File: config.mk
export PLATFORM = ihp-sg13g2
export DESIGN_NAME = me_result_collector
export DESIGN_NICKNAME = d
export VERILOG_FILES = /design/src/rtl/me_result_collector.sv
export SDC_FILE = /design/constraint.sdc
export NUM_CORES = 1
export LEC_CHECK = 0
export BUFFER_PORTS_ARGS = -buffer_cell sg13g2_buf_2
export CAP_MARGIN = 25
export CELL_PAD_IN_SITES_DETAIL_PLACEMENT = 1
export CELL_PAD_IN_SITES_GLOBAL_PLACEMENT = 1
export CORE_MARGIN = 24
export CORE_UTILIZATION = 28
export CTS_CLUSTER_SIZE = 7
export DETAILED_ROUTE_END_ITERATION = 12
export GPL_TIMING_DRIVEN = 0
export PLACE_DENSITY_LB_ADDON = 0.1
export SLEW_MARGIN = 20
export SYNTH_ARGS = -nofsm -noshare
export SYNTH_HDL_FRONTEND = slang
export SYNTH_SLANG_ARGS = --single-unit
File: constraint.sdc
create_clock -name clk -period 2.75 [get_ports clk]
set_input_delay 0.55 -clock clk [delete_from_list [all_inputs] [get_ports clk]]
set_output_delay 0.55 -clock clk [all_outputs]
set_load 0.01 [all_outputs]
File: src/rtl/me_result_collector.sv
// Motion-estimation result collector: tags each accepted ME result with its block index,
// buffers it in a first-word-fall-through FIFO and reports the per-frame minimum MSAD.
module me_result_collector #(
  parameter  int SAD_W   = 14,
  parameter  int COORD_W = 5,
  parameter  int DEPTH   = 8,
  parameter  int BLOCKS  = 16,
  localparam int IDX_W   = $clog2(BLOCKS),
  localparam int LVL_W   = $clog2(DEPTH) + 1
) (
  input  logic               clk,
  input  logic               rst,
  input  logic               en_i,
  input  logic               valid_i,
  input  logic [SAD_W-1:0]   sad_i,
  input  logic [COORD_W-1:0] row_i,
  input  logic [COORD_W-1:0] column_i,
  output logic               out_valid_o,
  input  logic               out_ready_i,
  output logic [SAD_W-1:0]   out_sad_o,
  output logic [COORD_W-1:0] out_row_o,
  output logic [COORD_W-1:0] out_column_o,
  output logic [IDX_W-1:0]   out_index_o,
  output logic [LVL_W-1:0]   level_o,
  output logic               overflow_o,
  output logic               frame_done_o,
  output logic [SAD_W-1:0]   best_sad_o,
  output logic [IDX_W-1:0]   best_index_o
);

  localparam int AW = $clog2(DEPTH);
  localparam int EW = SAD_W + 2 * COORD_W + IDX_W;

  localparam logic [LVL_W-1:0] LVL_FULL  = LVL_W'(DEPTH);
  localparam logic [IDX_W-1:0] IDX_LAST  = IDX_W'(BLOCKS - 1);

  logic [EW-1:0]      fifo_mem [DEPTH];

  logic [AW-1:0]      wr_ptr_q, wr_ptr_d;
  logic [AW-1:0]      rd_ptr_q, rd_ptr_d;
  logic [LVL_W-1:0]   level_q, level_d;
  logic               overflow_q, overflow_d;
  logic [IDX_W-1:0]   blk_idx_q, blk_idx_d;
  logic [SAD_W-1:0]   run_min_q, run_min_d;
  logic [IDX_W-1:0]   run_idx_q, run_idx_d;
  logic               frame_done_q, frame_done_d;
  logic [SAD_W-1:0]   best_sad_q, best_sad_d;
  logic [IDX_W-1:0]   best_idx_q, best_idx_d;

  logic               acc;
  logic               fifo_full;
  logic               fifo_empty;
  logic               pop;
  logic               push;
  logic               drop;
  logic               last_blk;
  logic [SAD_W-1:0]   cand_min;
  logic [IDX_W-1:0]   cand_idx;
  logic [EW-1:0]      wr_entry;
  logic [EW-1:0]      head_entry;

  // ---------------------------------------------------------------------------
  // FIFO control
  // ---------------------------------------------------------------------------
  assign acc        = valid_i & en_i;
  assign fifo_full  = (level_q == LVL_FULL);
  assign fifo_empty = (level_q == '0);
  assign pop        = out_ready_i & ~fifo_empty;
  // A simultaneous pop frees the slot, so a full FIFO can still take the push.
  assign push       = acc & (~fifo_full | pop);
  assign drop       = acc & fifo_full & ~pop;
  assign wr_entry   = {sad_i, row_i, column_i, blk_idx_q};

  // NOTE: every signal assigned in always_comb gets a default first, so no path
  // leaves it unassigned and no latch is inferred.
  always_comb begin
    wr_ptr_d   = wr_ptr_q;
    rd_ptr_d   = rd_ptr_q;
    level_d    = level_q;
    overflow_d = overflow_q | drop;
    if (push) wr_ptr_d = wr_ptr_q + AW'(1);
    if (pop)  rd_ptr_d = rd_ptr_q + AW'(1);
    unique case ({push, pop})
      2'b10:   level_d = level_q + LVL_W'(1);
      2'b01:   level_d = level_q - LVL_W'(1);
      default: level_d = level_q;
    endcase
  end

  // ---------------------------------------------------------------------------
  // Block index and frame minimum
  // ---------------------------------------------------------------------------
  assign last_blk = (blk_idx_q == IDX_LAST);

  always_comb begin
    cand_min = run_min_q;
    cand_idx = run_idx_q;
    // Block 0 starts a new frame; afterwards only a strictly smaller SAD wins.
    if (blk_idx_q == '0) begin
      cand_min = sad_i;
      cand_idx = '0;
    end else if (sad_i < run_min_q) begin
      cand_min = sad_i;
      cand_idx = blk_idx_q;
    end
  end

  always_comb begin
    blk_idx_d    = blk_idx_q;
    run_min_d    = run_min_q;
    run_idx_d    = run_idx_q;
    frame_done_d = 1'b0;
    best_sad_d   = best_sad_q;
    best_idx_d   = best_idx_q;
    if (acc) begin
      run_min_d = cand_min;
      run_idx_d = cand_idx;
      if (last_blk) begin
        blk_idx_d    = '0;
        frame_done_d = 1'b1;
        best_sad_d   = cand_min;
        best_idx_d   = cand_idx;
      end else begin
        blk_idx_d = blk_idx_q + IDX_W'(1);
      end
    end
  end

  // ---------------------------------------------------------------------------
  // State registers
  // ---------------------------------------------------------------------------
  // NOTE: sequential state uses non-blocking assignments only, so every flop
  // samples the pre-edge value of every other flop.
  always_ff @(posedge clk or negedge rst) begin
    if (!rst) begin
      wr_ptr_q     <= '0;
      rd_ptr_q     <= '0;
      level_q      <= '0;
      overflow_q   <= 1'b0;
      blk_idx_q    <= '0;
      run_min_q    <= '0;
      run_idx_q    <= '0;
      frame_done_q <= 1'b0;
      best_sad_q   <= '0;
      best_idx_q   <= '0;
    end else begin
      wr_ptr_q     <= wr_ptr_d;
      rd_ptr_q     <= rd_ptr_d;
      level_q      <= level_d;
      overflow_q   <= overflow_d;
      blk_idx_q    <= blk_idx_d;
      run_min_q    <= run_min_d;
      run_idx_q    <= run_idx_d;
      frame_done_q <= frame_done_d;
      best_sad_q   <= best_sad_d;
      best_idx_q   <= best_idx_d;
    end
  end

  // NOTE: the storage array has no reset; validity comes from level_q, and the
  // head outputs are forced to zero while the FIFO is empty.
  always_ff @(posedge clk) begin
    if (push) fifo_mem[wr_ptr_q] <= wr_entry;
  end

  // ---------------------------------------------------------------------------
  // Outputs
  // ---------------------------------------------------------------------------
  assign head_entry   = fifo_empty ? '0 : fifo_mem[rd_ptr_q];

  assign out_valid_o  = ~fifo_empty;
  assign out_sad_o    = head_entry[EW-1 -: SAD_W];
  assign out_row_o    = head_entry[IDX_W+COORD_W +: COORD_W];
  assign out_column_o = head_entry[IDX_W +: COORD_W];
  assign out_index_o  = head_entry[IDX_W-1:0];
  assign level_o      = level_q;
  assign overflow_o   = overflow_q;
  assign frame_done_o = frame_done_q;
  assign best_sad_o   = best_sad_q;
  assign best_index_o = best_idx_q;

endmodule

# After elaboration in Yosys (flattened, before gate mapping)
# Memory sizes are Yosys's and may differ from the RTL's.
# Cells that the tools add are included.
[totals]
register_bits = 52
ramBits = 224
inputBits = 29
output_inout_bits = 53
wordCells = 46
memories = 1
[op_classes]
n_addsub = 5
magnitude_cmp = 1
eq_ne = 4
muxes = 11
bitwise_logic = 10
reduce_logical = 4
[mem_list]
columns = ["name", "depth", "word_bits", "rd", "rd_clocked_by_memory_dff", "wr", "line", "text"]
rows = [
  ["fifo_mem", 8, 28, 1, 0, 1, "37", "logic [EW-1:0] fifo_mem [DEPTH];"],
]
[op_table]
columns = ["op", "n"]
rows = [
  ["$mux 14", 2],
  ["$mux 28", 1],
  ["$lt 14x14->1", 1],
  ["$mux 4", 3],
  ["$add 4x1->4 const B", 2],
  ["$eq 4x4->1 const B", 2],
  ["$logic_not 4->1", 2],
  ["$pmux 4 s2", 1],
  ["$add 3x1->3 const B", 2],
  ["$and 1x1->1", 5],
  ["$mux 1", 4],
  ["$sub 4x1->4 const B", 1],
  ["$not 1->1", 3],
  ["$eq 2x1->1 const B", 1],
  ["$eq 2x2->1 const B", 1],
  ["$or 1x1->1", 2],
  ["$reduce_and 2->1", 1],
  ["$reduce_bool 2->1", 1],
]

# Longest topological paths before layout
# Gate-level depths: netlist of run 1.
[depth]
depth_word = 7
mapped_depth = 11
ltp_nobuf = 7

# Worst setup path before layout of run 1
# Ideal clock, no wire load.
[synth_path]
path_type = "input port to flip-flop"
start = "input sad_i[2]"
end = "register run_min_q[10]"
setup_time_ps = 122
arrival_time_ps = 1754
required_time_ps = 2628
setup_slack_ps = 874
path_stages = 10
path_buffers = 3
path_cell_list = "buf_8 -> nor2b_2 -> nor3_1 -> or4_1 -> a221oi_1 -> o21ai_1 -> o21ai_1 -> buf_4 -> buf_16 -> mux2_1"
[synth_via]
elab_chain_len = 3
[synth_lines]
columns = ["element", "line", "text"]
rows = [
  ["start, declared", "15", "input logic [SAD_W-1:0] sad_i,"],
  ["$lt 14x14->1", "102", "end else if (sad_i < run_min_q) begin"],
  ["$mux 14", "102", ""],
  ["$mux 14", "99", "if (blk_idx_q == '0) begin"],
  ["end signal, assigned", "152", "run_min_q <= run_min_d;"],
  ["end, declared", "44", "logic [SAD_W-1:0] run_min_q, run_min_d;"],
]
# Every way passes these cells.
# A chain may end at the register's enable or synchronous reset.

# Worst setup path in the final report of run 1
[layout_path]
start = "register rd_ptr_q[0]"
end = "output out_sad_o[12]"
[layout_via]
elab_chain_len = 2
[layout_lines]
columns = ["element", "line", "text"]
rows = [
  ["start, declared", "40", "logic [AW-1:0] rd_ptr_q, rd_ptr_d;"],
  ["start signal, assigned", "148", "rd_ptr_q <= rd_ptr_d;"],
  ["$mem_v2 8x28", "--", ""],
  ["$mux 28", "169", "assign head_entry = fifo_empty ? '0 : fifo_mem[rd_ptr_q];"],
  ["end, declared", "20", "output logic [SAD_W-1:0] out_sad_o,"],
]
# Every way passes these cells.

==> reports/metrics.cfg, run 1 <==
[clock_network]
post_cts.repair.setup_buffers = 0
insertion_delay_ns = 0.27
clock_path_buffers = 3
cts.sinks = 276
cts_tree = built
clkTransAtPathRegs_ns = 0.02
holdBufCountCts = 0
cts_inserted_buffers = 49
cts_root_buf = buf_16
ctsHtreeMaxLevel = 3

[power_and_ir_drop]
vdd_drop_max_mv = 8.12
power_w = 0.0174
p_per_area_mw_per_mm2 = 610
power.leakage_nw = 3500

[layout]
antennaDiodeCount = 0
layout_common_cells = dfrbpq_1 (276), mux2_1 (224), tiehi (224)
area_growth_pct = 21.4
final_nets = 1427
post-route-util_pct = 34.3
final_common_cell = dfrbpq_1
drive_above_1_share_pct = 11.7
fin_cells = 1397

[detailed_routing]
vias = 8170
postRouteAntennaNets = 0
vias_per_cell = 5.85
routed-wl-metal4_um = 295
wl_metal2_mm = 27.7
dr.pass1.iters = 4
drt_iter0_markers = 213
drcViolationCount = 0
post_drt_wl_per_cell_um = 38.7
routed_wl_mm = 54.1
wl_metal3_mm = 26.2

[place]
port_buffers = 64
place_inst = 1347
detailedPlacementHpwl_mm = 40.9
place_ws_ns = -0.103
gp_congestion = 0.488

[timing]
worstMarginPinSlew_ns = 0.495
max-slew-margin-rel_pct = 80.3
hold_viol_final = 0
slew_violations = 0
setup_ws_ns = 0.191
fin_setup_tns_ns = 0
setup_viol = 0
max_freq_mhz = 391
min_period_over_period_pct = 93.1
skew_ns = 0.00512
rsz0062_at_grt = no
post-route-min-period_ns = 2.56
drv_fanout = 0

[global_routing]
grt_max_degree = 9
grt_pass1_vias = 9527
globalRouteOverflowTotal = 0
grt.total_usage_pct = 6.31
grt_antenna_before_repair = 0
grt_first_pass_wirelength_mm = 79.0

[job]
drv_cap = 0

[die]
core_area_mm2 = 0.0832
taps = 0
die-area_mm2 = 0.114
io-pin-count = 82
rows = 76
die_h_um = 338
initial_core_util_pct = 28.3
die_x_um = 338

[setup_path]
required_ns = 2.20
crit_arrival_ns = 2.01
start_kind = register
cp_max_fo = 8
worstSetupPathType = reg2out
cp-end-kind = output port
startpoint = rd_ptr_q[0]
worstReg2RegStart = level_o[1]

[synth]
yosysWarnings = 1
synth_seq_cells = 276
synth_top_area_share_pct = 57.5
yosysTopAreaCell = dfrbpq_1
syn-mean-instance-area_um2 = 24.0
ys_seq_area_share_pct = 57.5
synthTopCellsByArea = dfrbpq_1 (58%), mux2_1 (17%), mux4_1 (9.1%)
syn_area_mm2 = 0.0235
synth_top_flop_cell = dfrbpq_1
synth_cell_type_count = 31
synthCells = 979

[min_path]
min_from = overflow_o
hold_path_class = reg2reg

[status]
outcome = finished, final reports clean

-- report_power, final --
group          switching [W]  internal, W
clock                0.00131      0.00259
combinational        0.00215      0.00272
sequential          0.000629      0.00799
-- Yosys cell counts (all sizes together), types with 2 or more instances --
cell type,n
a21oi,52
nand2b,53
and2,6
nor3,5
o21ai,40
or4,2
and3,3
nor4,4
nand3,6
nand2,51
buf,104
nor2b,10
a221oi,4
dfrbpq,276
mux4,56
inv,33
a22oi,17
mux2,224
nor2,11
a21o,2
xnor2,12
nand4,4
-- cells by family (layout without fill, tap and decap cells) --
| group | count (synthesis) | after routing | synth area share, % |
|---|---|---|---|
| xor gates and xnor gates | 13 | 13 | 0.803 |
| buffers and inverters | 137 | 332 | 4.82 |
| and+or+nand+nor | 157 | 157 | 5.78 |
| DFF | 276 | 276 | 57.5 |
| other | 1 | 224 | 0.0309 |
| AOI/OAI and AO/OA | 115 | 115 | 4.69 |
| muxes | 280 | 280 | 26.4 |
-- what timing repair did --
action,in CTS,in global routing
gates resized for setup,5,5
endpoints found under the setup margin,18,29
endpoints found under the hold margin,0,0
-- state kept, by name (all words and copies together), names as in the netlist --
name	cells
wr_ptr_q	3
run_idx_q	4
run_min_q	14
best_sad_o	14
fifo_mem	224
frame_done_o	1
level_o	4
best_index_o	4
blk_idx_q	4
rd_ptr_q	3
overflow_o	1
-- area by class of cell --
cell class              instances  area [µm²]
clock inverters                 1        10.9
tie cells                     224        1630
flip-flops and latches        276       13500
clock buffers                  49        2220
fillers                      5560       54600
inverters                      33         180
repair buffers                145        1190
multi-input cells             565        8850
plain buffers                 104         954
-- per-layer routing --
| metal | part of all wire, % | up-vias | GRT usage (%) |
|---|---|---|---|
| Metal5 | 0 | - | 0 |
| Metal2 | 51 | 3776 | 14.4 |
| Metal3 | 48 | 32 | 11.1 |
| Metal4 | 0.55 | 0 | 0 |
| Metal1 | - | 4362 | - |
-- path summary, 6_finish.rpt --
| check | endpoint | slack (ns) | cells past startpoint |
|---|---|---|---|
| max | out_sad_o[12] | 0.19 | 9 |
| min | overflow_o | 0.28 | 1 |
| min reg2reg | overflow_o | 0.28 | 1 |
| max reg2reg | fifo_mem[7][10] | 0.30 | 14 |
| max in group asynchronous | run_min_q[4] | 1.50 | 4 |
| min in group asynchronous | level_o[2] | 0.67 | 2 |
-- worst max-delay path: stages (launching register included) --
cell      delay [ns]
dfrbpq_1        0.16
buf_1           0.12
buf_2           0.16
buf_2           0.26
buf_1           0.17
buf_2           0.25
mux4_1          0.22
nand2_1         0.06
a21oi_1         0.19
buf_2           0.15
-- per-stage QoR --
stage / hold slack, ns / cell area [µm²]
floorplan: 0.262 / 25100
global placement: 0.277 / 25700
detailed placement: 0.280 / 26300
CTS: 0.289 / 28500
global route: 0.305 / 28600
finish: 0.282 / 28600
Note: power is estimated with default switching activity, not from simulation.
==> run 2: changes to the inputs <==
--- a/config.mk
+++ b/config.mk
@@ -5,7 +5,7 @@
 export SDC_FILE = /design/constraint.sdc
 export NUM_CORES = 1
 export LEC_CHECK = 0
-export BUFFER_PORTS_ARGS = -buffer_cell sg13g2_buf_2
+export BUFFER_PORTS_ARGS = -buffer_cell sg13g2_buf_4
 export CAP_MARGIN = 25
 export CELL_PAD_IN_SITES_DETAIL_PLACEMENT = 1
 export CELL_PAD_IN_SITES_GLOBAL_PLACEMENT = 1
==> run 2 against run 1 <==
Effect of this change:
- combinational power up 5.3%
- non-clock buffer count is the same
- setup slack is essentially flat
- sequential share of layout area down 0.57 points
- clock power hardly changed
- core utilization increased by 0.42 points
- fmax about the same
- register-to-register slack got worse by 0.08 ns
- critical path depth stayed put
- first-iteration DRC count grew 16%
- total power is 1.6% higher
- clock skew is 0.0033 ns higher
==> reports/metrics.cfg, run 2 (same netlist as run 1, synthesis figures left out) <==
[status]
outcome = finished, final reports clean

[place]
gp_congestion = 0.488
detailedPlacementHpwl_mm = 40.6
port_buffers = 64

[setup_path]
crit_arrival_ns = 2.01
start_kind = register
required_ns = 2.20
cp_max_fo = 8
cp-end-kind = output port
worstSetupPathType = reg2out

[die]
io-pin-count = 82
rows = 76
die_h_um = 338
initial_core_util_pct = 28.3
core_area_mm2 = 0.0832
die-area_mm2 = 0.114
taps = 0
die_x_um = 338

[global_routing]
grt.total_usage_pct = 6.23
globalRouteOverflowTotal = 0
grt_max_degree = 9
use_metal2_pct = 14.1
grt_first_pass_wirelength_mm = 77.8
grt_pass1_vias = 9338
grt_antenna_before_repair = 0
use_metal3_pct = 11.1
busiest_layer = Metal2
grt_util_metal4_pct = 0

[clock_network]
clkTransAtPathRegs_ns = 0.02
clock_path_buffers = 3
ctsHtreeMaxLevel = 3
cts.sinks = 276
cts_inserted_buffers = 49
insertion_delay_ns = 0.27
cts_root_buf = buf_16
cts_tree = built
post_cts.repair.setup_buffers = 0
holdBufCountCts = 0

[timing]
skew_ns = 0.00839
max-slew-margin-rel_pct = 78.3
post-route-min-period_ns = 2.56
setup_viol = 0
hold_viol_final = 0
min_period_over_period_pct = 93.1
rsz0062_at_grt = no
drv_fanout = 0
slew_violations = 0
max_freq_mhz = 391
worstMarginPinSlew_ns = 0.545

[detailed_routing]
vias = 8256
drcViolationCount = 0
drt_iter0_markers = 248
vias_per_cell = 5.91
postRouteAntennaNets = 0
routed_wl_mm = 53.9
post_drt_wl_per_cell_um = 38.6
dr.pass1.iters = 4

[layout]
area_growth_pct = 22.9
final_nets = 1427
drive_above_1_share_pct = 11.5
largest_reg_flops = 224
largest-register = fifo_mem
final_common_cell = dfrbpq_1
post-route-util_pct = 34.8
layout_common_cells = dfrbpq_1 (276), mux2_1 (224), tiehi (224)
antennaDiodeCount = 0

[power_and_ir_drop]
vdd_drop_max_mv = 14.4
power.leakage_nw = 3490
power_w = 0.0177
p_per_area_mw_per_mm2 = 612

[job]
drv_cap = 0

[min_path]
hold_path_class = reg2reg

run 2: cell count changes in the layout (fill, tap and decap cells not counted):
cell / delta
buf_1: +2
buf_4: +65
buf_2: -67
run 2: where the power goes:
group | total [W] | switching (W) | internal [W]
combinational | 0.00513 | 0.00218 | 0.00295
clock | 0.00392 | 0.00132 | 0.00259
sequential | 0.00863 | 0.000639 | 0.00799
run 2: worst max-delay path, cell delays in order (launching register included):
cell and delay (ns):
dfrbpq_1 0.17, buf_1 0.12, buf_2 0.16, buf_2 0.26, buf_1 0.16, buf_2 0.23
mux4_1 0.22, nand2_1 0.06, a21oi_1 0.20, buf_4 0.16
run 2: metal layers:
layer	wire length, µm	part of all wire (%)
Metal2	27700	51
Metal3	26100	49
Metal4	76	0.14
Metal5	0	0
run 2: cell type report:
cell class / count / area (µm²)
Tie cell: 224 / 1630
Clock inverter: 1 / 10.9
Inverter: 33 / 180
Multi-Input combinational cell: 565 / 8850
Buffer: 104 / 954
Clock buffer: 49 / 2220
Fill cell: 5491 / 54200
Timing Repair Buffer: 145 / 1540
Sequential cell: 276 / 13500
run 2: timing repair:
action                                  in CTS  in global routing
endpoints found under the setup margin      18                 15
resized for setup                            5                  4
endpoints found under the hold margin        0                  0
run 2: per-stage QoR:
| step | instances | setup TNS, ns | cell area, µm² | hold slack (ns) | worst slack, ns |
|---|---|---|---|---|---|
| 2_1_floorplan | 1202 | 0 | 25100 | 0.262 | 0.874 |
| 3_3_place_gp | 1266 | 0 | 26100 | 0.277 | 0.416 |
| 5_1_grt | 1397 | 0 | 28900 | 0.299 | 0.00241 |
| 3_5_place_dp | 1347 | -0.845 | 26600 | 0.280 | -0.0656 |
| 4_1_cts | 1397 | 0 | 28900 | 0.285 | 0.00415 |
| 6_report | 1397 | 0 | 28900 | 0.281 | 0.191 |
run 2: worst paths after layout:
path                               from              end  slack, ns  cells after the start
max                         rd_ptr_q[0]    out_sad_o[12]       0.19                      9
min reg2reg                run_idx_q[3]     run_idx_q[3]       0.28                      2
min in group asynchronous           rst     run_idx_q[1]       0.82                      3
max reg2reg                  level_o[1]  fifo_mem[3][14]       0.22                     14
min                        run_idx_q[3]     run_idx_q[3]       0.28                      2
max in group asynchronous           rst     run_min_q[5]       1.57                      4
==> run 3: changes to the inputs <==
--- a/config.mk
+++ b/config.mk
@@ -10,7 +10,7 @@
 export CELL_PAD_IN_SITES_DETAIL_PLACEMENT = 1
 export CELL_PAD_IN_SITES_GLOBAL_PLACEMENT = 1
 export CORE_MARGIN = 24
-export CORE_UTILIZATION = 28
+export CORE_UTILIZATION = 45
 export CTS_CLUSTER_SIZE = 7
 export DETAILED_ROUTE_END_ITERATION = 12
 export GPL_TIMING_DRIVEN = 0
==> run 3 against run 2 <==
Effect of this change:
- clock skew fell by 0.0011 ns
- cell count barely moved
- combinational power fell by 3%
- sequential cell count did not move
- sequential share of layout area rose by 0.35 points
- final area fell by 0.75%
- core utilization rose by 22 points
- critical endpoint unchanged
- largest power group unchanged
==> reports/metrics.cfg, run 3 (same netlist as run 1, synthesis figures left out) <==
[status]
outcome = finished, final reports clean

[setup_path]
required_ns = 2.20
reg2reg_to = fifo_mem[3][25]
crit_chain = buf_1 > buf_1 > buf_1 > buf_1 > buf_1 > mux4_1 > nand2_1 > a21oi_1 > buf_4
rrSetupSlack_ns = 0.35
ff2ff_path_depth = 14
max_stage_delay_ns = 0.30
worstReg2RegStart = level_o[1]
cpMostUsedCell = buf_1
crit_arrival_ns = 1.98
start_kind = register
crit_slowest_cell = buf_1
cp_max_fo = 8
cp-end-kind = output port
worstSetupPathType = reg2out

[layout]
largest_reg_flops = 224
fill_cells = 2994
final_common_cell = dfrbpq_1
area_growth_pct = 22.0
regArea_mm2 = 0.0135
largest-register = fifo_mem
antennaDiodeCount = 0
drive_above_1_share_pct = 11.5
fin_cells = 1396
multi_input_area_mm2 = 0.00885
layout_common_cells = dfrbpq_1 (276), mux2_1 (224), tiehi (224)
final_nets = 1426

[die]
initial_core_util_pct = 46.1
die-area_mm2 = 0.0765
die_h_um = 277
rows = 59
taps = 0
core_area_mm2 = 0.0510
io-pin-count = 82
die_x_um = 277

[place]
detailedPlacementHpwl_mm = 36.5
port_buffers = 64
gp_congestion = 0.502
place_ws_ns = 0.0734
place_inst = 1346

[detailed_routing]
postRouteAntennaNets = 0
wl_metal3_mm = 21.9
routed_wl_mm = 47.6
post_drt_wl_per_cell_um = 34.1
vias_per_cell = 5.85
routed-wl-metal4_um = 610
vias = 8171
drcViolationCount = 0
dr.pass1.iters = 4
drt_iter0_markers = 283
wl_metal2_mm = 25.1
top_layer = Metal4

[timing]
post-route-min-period_ns = 2.53
worstMarginPinSlew_ns = 0.500
fin_setup_tns_ns = 0
min_period_over_period_pct = 91.9
skew_ns = 0.00725
hold_viol_final = 0
hold_slack_ns = 0.283
max_freq_mhz = 396
rsz0062_at_grt = no
setup_ws_ns = 0.222
drv_fanout = 0
slew_violations = 0
setup_viol = 0
max-slew-margin-rel_pct = 80.1

[clock_network]
cts_root_buf = buf_8
holdBufCountCts = 0
clock_path_buffers = 3
cts_inserted_buffers = 49
insertion_delay_ns = 0.30
cts.sinks = 276
cts_resized = 2
clkTransAtPathRegs_ns = 0.02
ctsHtreeMaxLevel = 3
post_cts.repair.setup_buffers = 0
cts_tree = built

[power_and_ir_drop]
vdd_drop_max_mv = 7.47
power.leakage_nw = 1480
p_per_area_mw_per_mm2 = 599

[global_routing]
globalRouteOverflowTotal = 0
grt.total_usage_pct = 8.18
grt_first_pass_wirelength_mm = 71.5
grt_max_degree = 9
grt_pass1_vias = 9289
grt_antenna_before_repair = 0

[min_path]
whs_path_depth = 2
min_delay_worst_endpoint = run_idx_q[3]
min_from = run_idx_q[3]
hold_path_class = reg2reg

[job]
drv_cap = 0

==> run 3: cell types whose count changed in the layout (fill, tap and decap cells not counted) <==
cell    change
buf_8       +9
buf_16      -9
buf_2       +1
buf_4       -2
==> run 3: how the worst max path moves through the flow <==
stage | start | to | slack, ns | depth (start not counted)
6_report | rd_ptr_q[1] | out_sad_o[12] | 0.22 | 9
4_1_cts | rd_ptr_q[0] | out_sad_o[12] | 0.01 | 9
5_1_grt | rd_ptr_q[1] | out_sad_o[12] | 0.04 | 9
2_1_floorplan | sad_i[2] | run_min_q[10] | 0.87 | 10
3_5_place_dp | out_ready_i | fifo_mem[3][16] | 0.07 | 11
3_3_place_gp | rd_ptr_q[0] | out_sad_o[12] | 0.52 | 7
==> run 3: worst max-delay path: cells and delay by family, from the launching register on <==
kind	cells	cell delay, ns
simple gates	1	0.06
mux	1	0.16
buf+inv	6	1.14
flops	1	0.16
compound gates	1	0.16
==> run 3: cell type report <==
type                            instances  area share, %
Clock inverter                          1         0.0379
Tie cell                              224           5.67
Timing Repair Buffer                  144           5.30
Multi-Input combinational cell        565           30.8
Clock buffer                           49           7.06
Inverter                               33          0.626
Buffer                                104           3.33
Sequential cell                       276           47.1
==> run 3: through the flow <==
| step | total power [W] | utilization [%] | area, µm² |
|---|---|---|---|
| finish | 0.0172 | 56.3 | 28700 |
| detailed placement | 0.0138 | 52.3 | 26600 |
| floorplan | 0.0119 | - | 25100 |
| CTS | 0.0174 | 56.3 | 28700 |
| global placement | 0.0135 | 51.1 | 26100 |
| global route | 0.0180 | 56.3 | 28700 |
==> run 3: power by group <==
part           total, W  internal [W]  switching [W]
Clock           0.00356       0.00235        0.00121
Sequential      0.00864       0.00799       0.000649
Combinational   0.00499       0.00294        0.00206
==> run 3: metal layers <==
| layer | vias up | track usage, % |
|---|---|---|
| Metal1 | 4358 | - |
| Metal2 | 3758 | 19.7 |
| Metal3 | 55 | 13.6 |
| Metal4 | 0 | 0 |
| Metal5 | - | 0 |
